--- src/rtl/stack_control_fsm.sv ---
// Sequencer for a hardware stack machine: issues push/pop/ALU strobes per opcode,
// tracks stack occupancy and traps overflow, underflow and illegal opcodes.
module stack_control_fsm #(
  parameter int unsigned DEPTH = 16,
  parameter int unsigned ALUW  = 4,
  localparam int unsigned CW   = $clog2(DEPTH + 1)
) (
  input  logic            clk,
  input  logic            rst_n,
  input  logic            op_valid,
  input  logic [5:0]      opcode,
  input  logic            err_clr,
  output logic            op_ready,
  output logic            push,
  output logic            pop,
  output logic            alu_en,
  output logic [ALUW-1:0] alu_op,
  output logic [CW-1:0]   depth,
  output logic            full,
  output logic            empty,
  output logic            error,
  output logic [1:0]      err_code
);

  localparam logic [5:0]    OP_NOP   = 6'd0;
  localparam logic [5:0]    OP_PUSH  = 6'd1;
  localparam logic [5:0]    OP_POP   = 6'd2;
  localparam logic [5:0]    OP_ALU_LO = 6'd3;
  localparam logic [5:0]    OP_ALU_HI = 6'd8;
  localparam logic [1:0]    ERR_NONE = 2'b00;
  localparam logic [1:0]    ERR_OVF  = 2'b01;
  localparam logic [1:0]    ERR_UNF  = 2'b10;
  localparam logic [1:0]    ERR_ILL  = 2'b11;
  localparam logic [CW-1:0] DEPTH_MAX = CW'(DEPTH);
  localparam logic [CW-1:0] ONE       = CW'(1);
  localparam logic [CW-1:0] TWO       = CW'(2);

  typedef enum logic [2:0] {
    IDLE, DO_PUSH, DO_POP, POP_A, POP_B, EXEC, PUSH_R, ERROR
  } state_t;

  state_t          state;
  logic [ALUW-1:0] op_q;
  logic            is_alu;

  assign is_alu = (opcode >= OP_ALU_LO) && (opcode <= OP_ALU_HI);

  // Occupancy flags are the only outputs decoded from state rather than registered.
  assign full  = (depth == DEPTH_MAX);
  assign empty = (depth == '0);

  // Registered outputs are loaded with the values belonging to the state being entered.
  always_ff @(posedge clk or negedge rst_n) begin
    if (!rst_n) begin
      state    <= IDLE;
      op_q     <= '0;
      depth    <= '0;
      push     <= 1'b0;
      pop      <= 1'b0;
      alu_en   <= 1'b0;
      alu_op   <= '0;
      error    <= 1'b0;
      err_code <= ERR_NONE;
      op_ready <= 1'b1;
    end else begin
      push     <= 1'b0;
      pop      <= 1'b0;
      alu_en   <= 1'b0;
      alu_op   <= '0;
      op_ready <= 1'b0;
      case (state)
        IDLE: begin
          op_ready <= 1'b1;
          if (op_valid) begin
            op_q <= opcode[ALUW-1:0];
            if (opcode == OP_NOP) begin
              state <= IDLE;
            end else if (opcode == OP_PUSH) begin
              if (depth == DEPTH_MAX) begin
                state    <= ERROR;
                error    <= 1'b1;
                err_code <= ERR_OVF;
                op_ready <= 1'b0;
              end else begin
                state    <= DO_PUSH;
                push     <= 1'b1;
                op_ready <= 1'b0;
              end
            end else if (opcode == OP_POP) begin
              if (depth == '0) begin
                state    <= ERROR;
                error    <= 1'b1;
                err_code <= ERR_UNF;
                op_ready <= 1'b0;
              end else begin
                state    <= DO_POP;
                pop      <= 1'b1;
                op_ready <= 1'b0;
              end
            end else if (is_alu) begin
              if (depth < TWO) begin
                state    <= ERROR;
                error    <= 1'b1;
                err_code <= ERR_UNF;
                op_ready <= 1'b0;
              end else begin
                state    <= POP_A;
                pop      <= 1'b1;
                op_ready <= 1'b0;
              end
            end else begin
              state    <= ERROR;
              error    <= 1'b1;
              err_code <= ERR_ILL;
              op_ready <= 1'b0;
            end
          end
        end
        DO_PUSH: begin
          depth    <= depth + ONE;
          state    <= IDLE;
          op_ready <= 1'b1;
        end
        DO_POP: begin
          depth    <= depth - ONE;
          state    <= IDLE;
          op_ready <= 1'b1;
        end
        POP_A: begin
          depth <= depth - ONE;
          state <= POP_B;
          pop   <= 1'b1;
        end
        POP_B: begin
          depth  <= depth - ONE;
          state  <= EXEC;
          alu_en <= 1'b1;
          alu_op <= op_q;
        end
        EXEC: begin
          state <= PUSH_R;
          push  <= 1'b1;
        end
        PUSH_R: begin
          depth    <= depth + ONE;
          state    <= IDLE;
          op_ready <= 1'b1;
        end
        ERROR: begin
          if (err_clr) begin
            state    <= IDLE;
            error    <= 1'b0;
            err_code <= ERR_NONE;
            op_ready <= 1'b1;
          end
        end
        default: begin
          state    <= IDLE;
          op_ready <= 1'b1;
        end
      endcase
    end
  end

endmodule

--- config.mk ---
export PLATFORM = ihp-sg13g2
export DESIGN_NAME = stack_control_fsm
export DESIGN_NICKNAME = d
export VERILOG_FILES = /design/src/rtl/stack_control_fsm.sv
export SDC_FILE = /design/constraint.sdc
export NUM_CORES = 1
export LEC_CHECK = 0
export BUFFER_PORTS_ARGS = -buffer_cell sg13g2_buf_2
export CAP_MARGIN = 20
export CORE_MARGIN = 17
export CORE_UTILIZATION = 54
export DETAILED_ROUTE_END_ITERATION = 12
export HOLD_SLACK_MARGIN = 0.1
export PLACE_DENSITY_LB_ADDON = 0.05
export SLEW_MARGIN = 20
export SYNTH_ARGS = -nofsm -noshare
export SYNTH_HDL_FRONTEND = slang
export SYNTH_SLANG_ARGS = --single-unit
--- constraint.sdc ---
create_clock -name clk -period 1.3 [get_ports clk]
set_input_delay 0.13 -clock clk [delete_from_list [all_inputs] [get_ports clk]]
set_output_delay 0.13 -clock clk [all_outputs]
set_load 0.01 [all_outputs]
# After elaboration in Yosys (flattened, before gate mapping)

Cells that the tools add are included.

Register bits: 23
Input port bits: 10
Word-level logic and storage cells: 93
Output and inout bits: 18

Multiplexer cells: 50
Reduce and logical (&&, ||, !) cells: 12
Eq/ne operators: 16
Order comparisons: 3
Add/subtract/negate cells: 2

Operator list:

| cell                                                       | count |
|---|---|
| 2-to-1 mux 3 bit                                           | 9 |
| 2-to-1 mux 1 bit                                           | 24 |
| 2-to-1 mux 2 bit                                           | 9 |
| one-hot mux 3 bit (6 select lines)                         | 1 |
| equality test 3 bit, second input constant                 | 4 |
| one-hot mux 5 bit (2 select lines)                         | 1 |
| AND reduction 7 bit                                        | 1 |
| equality test 3 x 2 -> 1 bit, second input constant        | 2 |
| equality test 6 x 1 -> 1 bit, second input constant        | 1 |
| equality test 6 x 2 -> 1 bit, second input constant        | 1 |
| >= comparator 6 x 2 -> 1 bit, second input constant        | 1 |
| <= comparator 6 x 4 -> 1 bit, second input constant        | 1 |
| logical NOT 6 bit                                          | 1 |
| inequality test 2 bit, second input constant               | 3 |
| one-hot mux 1 bit (2 select lines)                         | 3 |
| OR reduction 3 bit                                         | 2 |
| adder 5 x 1 -> 5 bit, second input constant                | 1 |
| equality test 5 bit, second input constant                 | 1 |
| logical NOT 5 bit                                          | 1 |
| less-than comparator 5 x 2 -> 1 bit, second input constant | 1 |
| inequality test 5 bit, second input constant               | 1 |
| subtractor 5 x 1 -> 5 bit, second input constant           | 1 |
| 2-to-1 mux 4 bit                                           | 1 |
| inequality test 4 bit, second input constant               | 1 |
| other kinds (9)                                            | 11 |

# Depth between registers and ports, before layout

Gate-level depths: netlist of the first run.

Depth after elaboration: 8
Gate-level depth with buffers: 7
Mapped depth without buffers: 6

# Worst setup path after synthesis of the first run

No wires, ideal clock.

Path kind: register to register
Start: register depth[0]
End: register err_code[0]
Cell stages (with the launch flop): 7
Data required time: 1.182 ns
Arrival: 1.042 ns
Path slack: 0.140 ns
Buffers on the path: 0
Clock period less this slack: 1.160 ns
Library setup time: 0.118 ns
Cell sequence: dfrbpq_1 nor4_2 nor2b_2 nor2_2 a221oi_1 o21ai_1 mux2_1

Word-level cells in the longest chain between the ends: 3
Elaborated cells between the ends (all ways): 7
Those cells by class: 1 x order compare; 4 x eq/ne; 2 x reduce/logical

Ends and longest elaborated chain:

| item                                   | RTL line | RTL |
|---|---|---|
| start, declared                        | 18       | `output logic [CW-1:0] depth,` |
| start signal, assigned                 | 120      | `depth <= depth + ONE;` |
| start signal, assigned                 | 125      | `depth <= depth - ONE;` |
| start signal, assigned                 | 130      | `depth <= depth - ONE;` |
| logical NOT 5 bit                      | n/a      |  |
| named net empty                        | 20       | `output logic empty,` |
| inequality test 4 bit (no source line) | n/a      |  |
| AND reduction 7 bit (no source line)   | n/a      |  |
| end signal, assigned                   | 63       | `err_code <= ERR_NONE;` |
| end signal, assigned                   | 82       | `err_code <= ERR_OVF;` |
| end signal, assigned                   | 93       | `err_code <= ERR_UNF;` |
| end, declared                          | 22       | `output logic [1:0] err_code` |

The timed path passes the listed nets, and every way through them passes these cells.
A chain may end at the register's enable or synchronous reset.

# Worst setup path after layout of the first run

Start: register depth[1]
End: register err_code[0]

Word-level cells in the longest chain between the ends: 3
Elaborated cells between the ends (all ways): 7
Those cells by class: 1 x order compare; 4 x eq/ne; 2 x reduce/logical

Ends and longest elaborated chain:

| item                                                                 | RTL line | RTL |
|---|---|---|
| less-than comparator 5 x 2 -> 1 bit, or another cell as far along    | 101      | `if (depth < TWO) begin` |
| inequality test 5 bit (no source line), or another cell as far along | n/a      |  |
| AND reduction 7 bit (no source line) (*)                             | n/a      |  |
| end signal, assigned                                                 | 93       |  |
| end signal, assigned                                                 | 104      | `err_code <= ERR_UNF;` |
| end signal, assigned                                                 | 114      | `err_code <= ERR_ILL;` |

Every way passes the cells marked *; elsewhere a longest branch is shown, timed or not.

==> metrics.csv, run 1 <==
metric;value;unit
synth top area cells;dfrbpq_1 51%, o21ai_1 4.9%, a21oi_1 4.5%;
all-layer global routing usage;6.07;%
Area after DPL;0.00249;mm2
H-tree levels;2;
reg2reg end;err_code[0];
setup TNS;0;ns
die area;0.00959;mm2
Final Util;66.9;%
cell row count;16;
DRC Markers;0;
Power Dens Cells;1030;mW/mm2
Vias/cell;6.00;
Pre-Repair DR Iteration Count;4;
WL final;3.82;mm
CP cell instances;nor4_2 > nor2b_2 > nor2_2 > a221oi_1 > o21ai_1 > mux2_1;
Period minus WS final;1.19;ns
largest net degree at the start of global routing;9;
Slew Viols, Final;0;
Max Clk Rate;837;MHz
commonest cells after routing, fill and taps aside;32 x buf_2, 23 x dfrbpq_1, 14 x buf_1;
Num CTS Buffers;5;
Worst Clk Skew;0.0121;ns
post-CTS sizing;0;
nets;184;
GP Congestion;0.474;
Critical Path End Type;flip-flop;
first-pass GRT wire length;6.23;mm
Critical Path Source Type;flip-flop;
Die Wd;97.9;um
wire per inst;22.1;um
Yosys cell types;28;
overflow left after global routing;0;
Clock Tree Buf Depth;2;
required time worst endpoint;1.38;ns
outcome;complete, no violations;
DP Cell Count;166;
Metal3 Track Usage GR;10.0;%
Initial Util;57.6;%
drt initial violations;83;
ant diodes;0;
finished layout cell area;0.00256;mm2
RSZ-0062 raised after global routing;false;
vias in the first global route;1058;
Tot Pwr;2.64;mW
final setup margin;0.106;ns
Worst Path Max Fanout;8;
crit-path max cell delay;0.26;ns
Avg Inst Size Synth;17.1;um2
CTS tree;done;
clock sink count;23;
initial antenna violation count;0;
RR Startpoint;depth[1];
R2R setup slack;0.11;ns
Root Buffer;buf_2;
fin cells;173;
Post-CTS Setup Inserts;0;
# IOs;28;
FF+latch count, synth;23;
Hold Fails Final Rpt;0;
warnings from Yosys;1;
Crit path max-delay family;simple AND/OR/NAND/NOR gates;
Hold Buf Count CTS;1;
HPWL Detailed;3.08;mm
actual slew at the worst max-slew pin;0.221;ns
CP Depth;6;
Fillers;196;
tap cells;0;
core area;0.00383;mm2
Metal2 GRT Util;14.8;%
area grow syn2layout;16.0;%
Syn Nets;139;
layout cell share with drive strength beyond 1;22.0;%
crit path DAT;1.27;ns
Max Cap Violations;0;
DR vias;1038;
Setup crit end;err_code[0];
Slew headroom;91.2;%
Metal4 GRT Util;0;%
antenna viol nets, final;0;
CP max stage cell;dfrbpq_1;
min-delay worst type;input port to flip-flop;
leakage power;92.6;nW
pre-CTS WS;0.104;ns
Final setup violation count;0;
crit share post-route;91.9;%
gr busiest metal;Metal2;
Worst VDD drop;0.00748;V
die height;97.9;um
max-fanout violation count;0;
commonest non-fill, non-tap cell in the layout;buf_2;
area leader, netlist;dfrbpq_1;
hold slack;0.144;ns
# port buffers;27;
Synth top area share;51.0;%
Synth Cell Area;0.00221;mm2
worst reg2reg path depth;6;
Clock Pin Slew Worst Setup and Hold Paths;0.07;ns
sequential area share after synthesis;51.0;%
CP Class;flip-flop to flip-flop;
Synth Instances;129;
Bufs and invs on worst path;0;
Setup crit start;depth[1];
Clock Latency Late Sink;0.20;ns
[synth_stat cells]
cell / count
nand2_2: 1
xor2_1: 1
nor4_2: 2
nor3_2: 1
nor2_1: 6
nand2_1: 12
nand3b_1: 1
mux2_1: 5
a22oi_1: 2
buf_8: 1
nor2b_1: 7
xnor2_1: 4
o21ai_1: 12
buf_1: 1
nor2b_2: 1
a221oi_1: 2
a21o_1: 3
dfrbpq_1: 23
nor2_2: 1
nor4_1: 3
or2_1: 1
nand3_1: 3
nand2b_1: 6
inv_1: 6
nand4_1: 2
buf_4: 2
a21oi_1: 11
and2_1: 9
[how the worst min path moves through the flow]
stage / to / from / depth (start not counted) / slack, ns
2_1_floorplan: state[0] / err_clr / 1 / 0.21
3_3_place_gp: alu_op[0] / op_q[0] / 1 / 0.26
3_5_place_dp: alu_op[0] / op_q[0] / 1 / 0.27
4_1_cts: op_q[2] / opcode[2] / 2 / 0.14
5_1_grt: op_q[2] / opcode[2] / 2 / 0.12
6_report: op_q[2] / opcode[2] / 2 / 0.14
[routing by layer]
layer	up-vias	wire length (um)	share of wire [%]
Metal1	553	-	-
Metal2	456	1820	48
Metal3	29	1850	49
Metal4	0	145	3.8
Metal5	-	0	0
[logic make-up (layout without fill, tap and decap cells)]
family / after synthesis / after routing / synth area share [%]
muxes: 5 / 5 / 4.11
buffers and inverters: 10 / 54 / 4.19
DFF: 23 / 23 / 51.0
AOI/OAI and AO/OA: 30 / 30 / 13.5
and+or+nand+nor: 56 / 56 / 23.9
xor gates and xnor gates: 5 / 5 / 3.29
[registers in the layout, summed over array words and instances (netlist names)]
name      flops
push          1
alu_op        4
op_q          4
err_code      2
error         1
depth         5
op_ready      1
pop           1
alu_en        1
state         3
[area by class of cell]
cell class / instances / area [um2] / share of cell area (%)
repair buffers: 42 / 363 / 14.2
clock buffers: 5 / 45.4 / 1.77
flip-flops and latches: 23 / 1130 / 44.0
inverters: 6 / 32.7 / 1.27
multi-input cells: 96 / 989 / 38.6
clock inverters: 1 / 5.44 / 0.212
[power breakdown]
| part | total [mW] | internal (mW) | switching [mW] |
|---|---|---|---|
| Combinational | 0.892 | 0.421 | 0.471 |
| Sequential | 1.52 | 1.39 | 0.131 |
| Clock | 0.222 | 0.0793 | 0.143 |
| Total | 2.64 | 1.89 | 0.745 |
(Power assumes the default switching activity.)
==> inputs of run 2 (changes only) <==
- CORE_UTILIZATION: 54 -> 49
- clock period: 1.3 -> 1.09 ns (I/O delays scaled with it)
==> run 2 against run 1 <==
Against the previous run: non-clock buffer count up 25; core utilization down 0.20 points; die area up 6.6%; critical path depth unchanged; the flow now finishes with violations (setup timing); power up 31%; largest cell class unchanged; count of clock-buffer cells in the layout up 1; via count up 11%; setup slack worse by 0.12 ns; sequential share of layout area down 4.2 points; hold slack worse by 0.020 ns; final cell count up 15%; first-iteration DRC count up 3.6%.
==> metrics.csv, run 2 (synthesis gave the netlist of run 1 again) <==
metric;value;unit;change
outcome;finished with violations;;
failing checks;setup timing;;
Reg power frac;52.6;%;-5.2 points
Max Cap Violations;0;;unchanged
crit path DAT;1.21;ns;-0.06 ns
# port buffers;27;;unchanged
CP cell instances;nor4_2 > nor2b_2 > nor2_2 > a221oi_1 > o21ai_1 > mux2_1;;
vias in the first global route;1103;;+4.3%
Clock Tree Buf Depth;2;;unchanged
# IOs;28;;unchanged
wl on Metal2;2.36;mm;+30%
nets;209;;+14%
area grow syn2layout;29.4;%;
actual slew at the worst max-slew pin;0.212;ns;-0.00948 ns
Clock Latency Late Sink;0.21;ns;about the same
all-layer global routing usage;6.15;%;+0.080 points
Bufs and invs on worst path;0;;unchanged
CTS tree;done;;
Initial Util;51.5;%;-6.1 points
Die Wd;101;um;+3.3%
clock group share of total power;8.5;%;about the same
Worst Clk Skew;0.0215;ns;+0.00943 ns
CP Class;flip-flop to flip-flop;;
core area;0.00429;mm2;+12%
die height;101;um;+3.3%
max-fanout violation count;0;;unchanged
Final Util;66.7;%;-0.20 points
Root Buffer;buf_2;;
Hold Fails Final Rpt;0;;unchanged
clock sink count;23;;unchanged
Sw Share;29.2;%;+0.97 points
Final setup violation count;1;;+1
required time worst endpoint;1.20;ns;-0.18 ns
initial antenna violation count;0;;unchanged
leakage power;108;nW;+17%
Clock Pin Slew Worst Setup and Hold Paths;0.09;ns;+0.02 ns
Critical Path Source Type;flip-flop;;
Slew Viols, Final;0;;unchanged
WL Metal3;1.99;mm;+7.6%
crit-path max cell delay;0.21;ns;-0.05 ns
Worst Path Max Fanout;2;;-6
min-delay worst type;input port to flip-flop;;
HPWL Detailed;3.42;mm;+11%
DR vias;1153;;+11%
Max Clk Rate;908;MHz;+8.5%
antenna viol nets, final;0;;unchanged
Slew headroom;91.6;%;+0.38 points
WL final;4.48;mm;+17%
layout cell share with drive strength beyond 1;29.6;%;+7.7 points
RSZ-0062 raised after global routing;true;;
final setup margin;-0.0112;ns;-0.117 ns
max reg flops;5;;unchanged
GP Congestion;0.498;;+5.1%
Most flops, register;depth;;
drt initial violations;86;;+3.6%
Vias/cell;5.79;;-3.4%
Critical Path End Type;flip-flop;;
largest net degree at the start of global routing;9;;unchanged
Metal4 wire len;129;um;-11%
DRC Markers;0;;unchanged
cell row count;17;;+1
Comb pwr share;38.9;%;+5.1 points
CP max stage cell;dfrbpq_2;;
ant diodes;0;;unchanged
Worst VDD drop;0.00685;V;-8.4%
H-tree levels;2;;unchanged
wire per inst;22.5;um;+2.0%
commonest non-fill, non-tap cell in the layout;buf_2;;
Largest regs;depth (5), alu_op (4), op_q (4);;
tap cells;0;;unchanged
crit share post-route;101;%;+9.2 points
Num CTS Buffers;5;;unchanged
Period minus WS final;1.10;ns;-0.0932 ns
overflow left after global routing;0;;unchanged
die area;0.0102;mm2;+6.6%
commonest cells after routing, fill and taps aside;38 x buf_2, 31 x buf_1, 18 x dfrbpq_1;;
Crit path max-delay family;simple AND/OR/NAND/NOR gates;;
P_int;2.45;mW;+29%
Power Dens Cells;1210;mW/mm2;+17%
Pre-Repair DR Iteration Count;4;;unchanged
sw power;1.01;mW;+35%
pre-CTS WS;-0.0585;ns;-0.163 ns
first-pass GRT wire length;6.83;mm;+9.7%
Fillers;216;;+10%
-- run 2: final timing paths --
path / startpoint / endpoint / slack, ns / cells past startpoint
max: depth[2] / err_code[0] / -0.01 / 6
min: opcode[2] / op_q[2] / 0.12 / 2
max reg2reg: depth[2] / err_code[0] / -0.01 / 6
min reg2reg: op_q[3] / alu_op[3] / 0.27 / 1
max in group asynchronous: rst_n / alu_op[1] / 0.31 / 3
min in group asynchronous: rst_n / err_code[1] / 0.48 / 2
-- run 2: power groups by stage --
stage	combinational (mW)	sequential [mW]	clock (mW)
after CTS	1.23	1.80	0.300
after global placement	1.16	1.83	0
after global routing	1.47	1.84	0.328
final	1.35	1.82	0.292
after detailed placement	1.18	1.83	0
after floorplan	0.624	1.89	0
-- run 2: timing repair --
| action | 4_1_cts | 5_1_grt |
|---|---|---|
| gates resized for setup | 5 | 12 |
| hold buffers | 1 | 1 |
| setup buffers | 2 | 3 |
| endpoints found under the setup margin | 4 | 12 |
| hold endpoints to repair | 1 | 2 |
| pin swaps | 2 | 7 |
-- run 2: layout make-up --
cell class | count | area (um2) | area share, %
clock buffer | 6 | 52.6 | 1.84
clock inverter | 1 | 5.44 | 0.190
inverter | 6 | 32.7 | 1.14
multi-input combinational | 96 | 1040 | 36.5
sequential | 23 | 1140 | 39.7
timing repair buffer | 67 | 588 | 20.6
-- run 2: metrics by stage --
stage	instances	TNS, ns	hold WS [ns]	area [um2]	power (mW)
after floorplan	129	-0.0139	0.190	2210	2.51
after global placement	185	0	0.265	2640	2.99
after detailed placement	185	-0.0714	0.264	2640	3.02
after CTS	195	-0.00805	0.114	2750	3.33
after global routing	199	-0.297	0.104	2860	3.64
final	199	-0.0112	0.125	2860	3.45
-- run 2: metal layers --
| metal | GRT usage, % | vias up | share of wire, % |
|---|---|---|---|
| Metal3 | 9.26 | 24 | 44 |
| Metal4 | 0 | 0 | 2.9 |
| Metal1 | - | 600 | - |
| Metal2 | 16.3 | 529 | 53 |
| Metal5 | 0 | - | 0 |
==> inputs of run 3 (changes only) <==
- ABC_AREA: unset -> 1
- CTS_CLUSTER_SIZE: unset -> 5
- PLACE_DENSITY: unset -> 0.77
- PLACE_DENSITY_LB_ADDON: 0.05 -> unset
==> run 3 against run 2 <==
Against the previous run: the flow now finishes without violations; largest power group unchanged; clock power down 9.9%; sequential share of layout area up 1.2 points; design area is 2.7% lower; power increased by 9.6%; hold slack worse by 0.010 ns; clock skew shrank 0.012 ns; count of clock-buffer cells in the layout decreased by 1.
==> metrics.csv, run 3 <==
metric;value;unit;change
CTS tree;done;;
Max Clk Rate;949;MHz;+4.5%
largest net degree at the start of global routing;9;;unchanged
crit share post-route;96.7;%;-4.4 points
hold slack;0.114;ns;-0.0102 ns
required time worst endpoint;1.17;ns;-0.03 ns
layout cell share with drive strength beyond 1;35.6;%;+5.9 points
clock sink count;23;;unchanged
Crit path max-delay family;simple AND/OR/NAND/NOR gates;;
sw power;1.25;mW;+24%
DR vias;1184;;+2.7%
Worst Clk Skew;0.00901;ns;-0.0125 ns
Clock Latency Late Sink;0.20;ns;about the same
Yosys cell types;22;;-21%
crit path DAT;1.13;ns;-0.08 ns
Final setup violation count;0;;-1
final setup margin;0.0363;ns;+0.0475 ns
Synth Flop Type;dfrbpq_1;;
most used cell, CP;nor2_2;;
Hold Fails Final Rpt;0;;unchanged
sequential area share after synthesis;49.6;%;-1.5 points
actual slew at the worst max-slew pin;0.237;ns;+0.0254 ns
Initial Util;52.3;%;+0.77 points
max reg flops;5;;unchanged
die height;102;um;+0.97%
Metal4 wire len;413;um;+220%
wire per inst;20.9;um;-6.9%
Pre-Repair DR Iteration Count;5;;+1
initial antenna violation count;0;;unchanged
HPWL Detailed;3.38;mm;-1.2%
leakage power;113;nW;+4.0%
die area;0.0104;mm2;+2.0%
first-pass GRT wire length;6.44;mm;-5.7%
commonest non-fill, non-tap cell in the layout;buf_2;;
Critical Path End Type;flip-flop;;
max-fanout violation count;0;;unchanged
Root Buffer;buf_2;;
Period minus WS final;1.05;ns;-0.0475 ns
all-layer global routing usage;5.66;%;-0.49 points
most instantiated library cell after synthesis;nand2_1;;
DRC Markers;0;;unchanged
FF+latch count, synth;23;;unchanged
synth top area cells;dfrbpq_1 50%, nand2_1 11%, nand2_2 5.3%;;
# IOs;28;;unchanged
Clock Tree Buf Depth;2;;unchanged
Clock Pin Slew Worst Setup and Hold Paths;0.07;ns;-0.02 ns
Reg power frac;48.8;%;-3.8 points
vias in the first global route;1058;;-4.1%
Critical Path Source Type;flip-flop;;
Power Dens Cells;1360;mW/mm2;+13%
CP max stage cell;dfrbpq_2;;
Post-synth top cells;33 x nand2_1, 23 x dfrbpq_1, 21 x inv_1;;
core area;0.00435;mm2;+1.4%
Syn Nets;166;;+19%
area leader, netlist;dfrbpq_1;;
Vias/cell;5.69;;-1.8%
Worst VDD drop;0.0334;V;+390%
Area after DPL;0.00258;mm2;-2.5%
CP Class;flip-flop to flip-flop;;
Synth top area share;49.6;%;-1.5 points
# port buffers;27;;unchanged
Die Wd;102;um;+0.97%
WL final;4.36;mm;-2.7%
area grow syn2layout;22.3;%;
GP Congestion;0.455;;-8.6%
crit-path max cell delay;0.21;ns;about the same
tap cells;0;;unchanged
Largest regs;depth (5), alu_op (4), op_q (4);;
Avg Inst Size Synth;14.6;um2;-15%
Most flops, register;depth;;
fin cells;208;;+4.5%
finished layout cell area;0.00278;mm2;-2.7%
Synth Instances;156;;+21%
hold_sp;opcode[0];;
Num CTS Buffers;5;;unchanged
min-delay worst type;input port to flip-flop;;
outcome;complete, no violations;;
clock group share of total power;7.0;%;-1.5 points
Synth Cell Area;0.00227;mm2;+3.0%
antenna viol nets, final;0;;unchanged
Slew headroom;90.5;%;-1.0 points
CP cell instances;nor2_2 > nand2_2 > nor2_2 > inv_2 > o21ai_1 > buf_2 > buf_1 > nor3_1 > nor2_1;;
Worst Path Max Fanout;4;;+2
drt initial violations;95;;+10%
Bufs and invs on worst path;3;;+3
R2R setup slack;0.04;ns;+0.05 ns
RSZ-0062 raised after global routing;true;;
commonest cells after routing, fill and taps aside;33 x buf_2, 29 x nand2_1, 19 x inv_1;;
H-tree levels;2;;unchanged
overflow left after global routing;0;;unchanged
Comb pwr share;44.2;%;+5.3 points
ant diodes;0;;unchanged
WL Metal3;1.53;mm;-23%
worst reg2reg path depth;9;;+3
wl on Metal2;2.38;mm;+1.1%
Fillers;232;;+7.4%
RR Startpoint;state[0];;
Sw Share;33.0;%;+3.8 points
Max Cap Violations;0;;unchanged
DP Cell Count;191;;+3.2%
P_int;2.54;mW;+3.7%
Slew Viols, Final;0;;unchanged
nets;219;;+4.8%
pre-CTS WS;0.0291;ns;+0.0876 ns
reg2reg end;state[2];;
Worst Hold Depth;3;;+1
cell row count;17;;unchanged
hold path endpoint;op_q[0];;
Tot Pwr;3.79;mW;+9.6%
warnings from Yosys;1;;unchanged
==> run 3: cell families (layout without fill, tap and decap cells) <==
| family | Yosys count | in the layout | share of synthesized area [%] |
|---|---|---|---|
| flops | 23 | 23 | 49.6 |
| buf+inv | 27 | 79 | 7.26 |
| simple gates | 80 | 80 | 30.5 |
| xor+xnor | 3 | 3 | 1.92 |
| compound gates | 23 | 23 | 10.8 |
==> run 3: how the worst max path moves through the flow <==
stage | startpoint | end | slack [ns] | cells after the start
final | state[0] | state[2] | 0.04 | 9
after global routing | state[1] | state[2] | -0.03 | 9
after CTS | state[2] | depth[2] | 0.003 | 9
after detailed placement | state[2] | depth[2] | 0.03 | 9
after global placement | state[2] | depth[3] | 0.07 | 9
after floorplan | state[2] | depth[3] | 0.13 | 9
==> run 3: worst reg2reg max path, stage by stage, from the launching register on <==
cell and delay [ns]:
dfrbpq_2 0.21, nor2_2 0.09, nand2_2 0.10, nor2_2 0.11, inv_2 0.04, o21ai_1 0.05
buf_2 0.13, buf_1 0.08, nor3_1 0.04, nor2_1 0.07
==> run 3: metal layers <==
layer	vias to the layer above	track usage (%)	share of wire, %
Metal1	616	-	-
Metal2	500	16.3	55
Metal3	64	7.33	35
Metal4	4	0.280	9.5
Metal5	-	0	0.64
==> run 3: power by group through the flow <==
| stage | clock [mW] | combinational, mW | sequential, mW |
|---|---|---|---|
| global route | 0.309 | 1.86 | 1.87 |
| CTS | 0.274 | 1.52 | 1.84 |
| floorplan | 0 | 0.967 | 1.90 |
| detailed placement | 0 | 1.50 | 1.86 |
| finish | 0.263 | 1.68 | 1.85 |
| global placement | 0 | 1.45 | 1.85 |
==> run 3: what timing repair did <==
action,CTS,global route
endpoints found under the hold margin,1,0
endpoints found under the setup margin,1,8
hold buffers,1,0
pin swaps,1,11
cloned,0,0
gates resized for setup,0,15
setup buffers,1,9
==> run 3: cell type report <==
type                       instances  area (um2)  area share, %
inverter                          27         171           6.13
clock inverter                     1        5.44          0.196
clock buffer                       5        45.4           1.63
timing repair buffer              46         426           15.3
sequential                        23        1140           40.9
multi-input combinational        106         996           35.8
==> run 3: metrics by stage <==
stage          utilization [%]  setup TNS [ns]
4_1_cts                   61.0               0
6_report                  64.0               0
3_3_place_gp              59.2               0
3_5_place_dp              59.2               0
2_1_floorplan                -               0
5_1_grt                   64.0         -0.0682
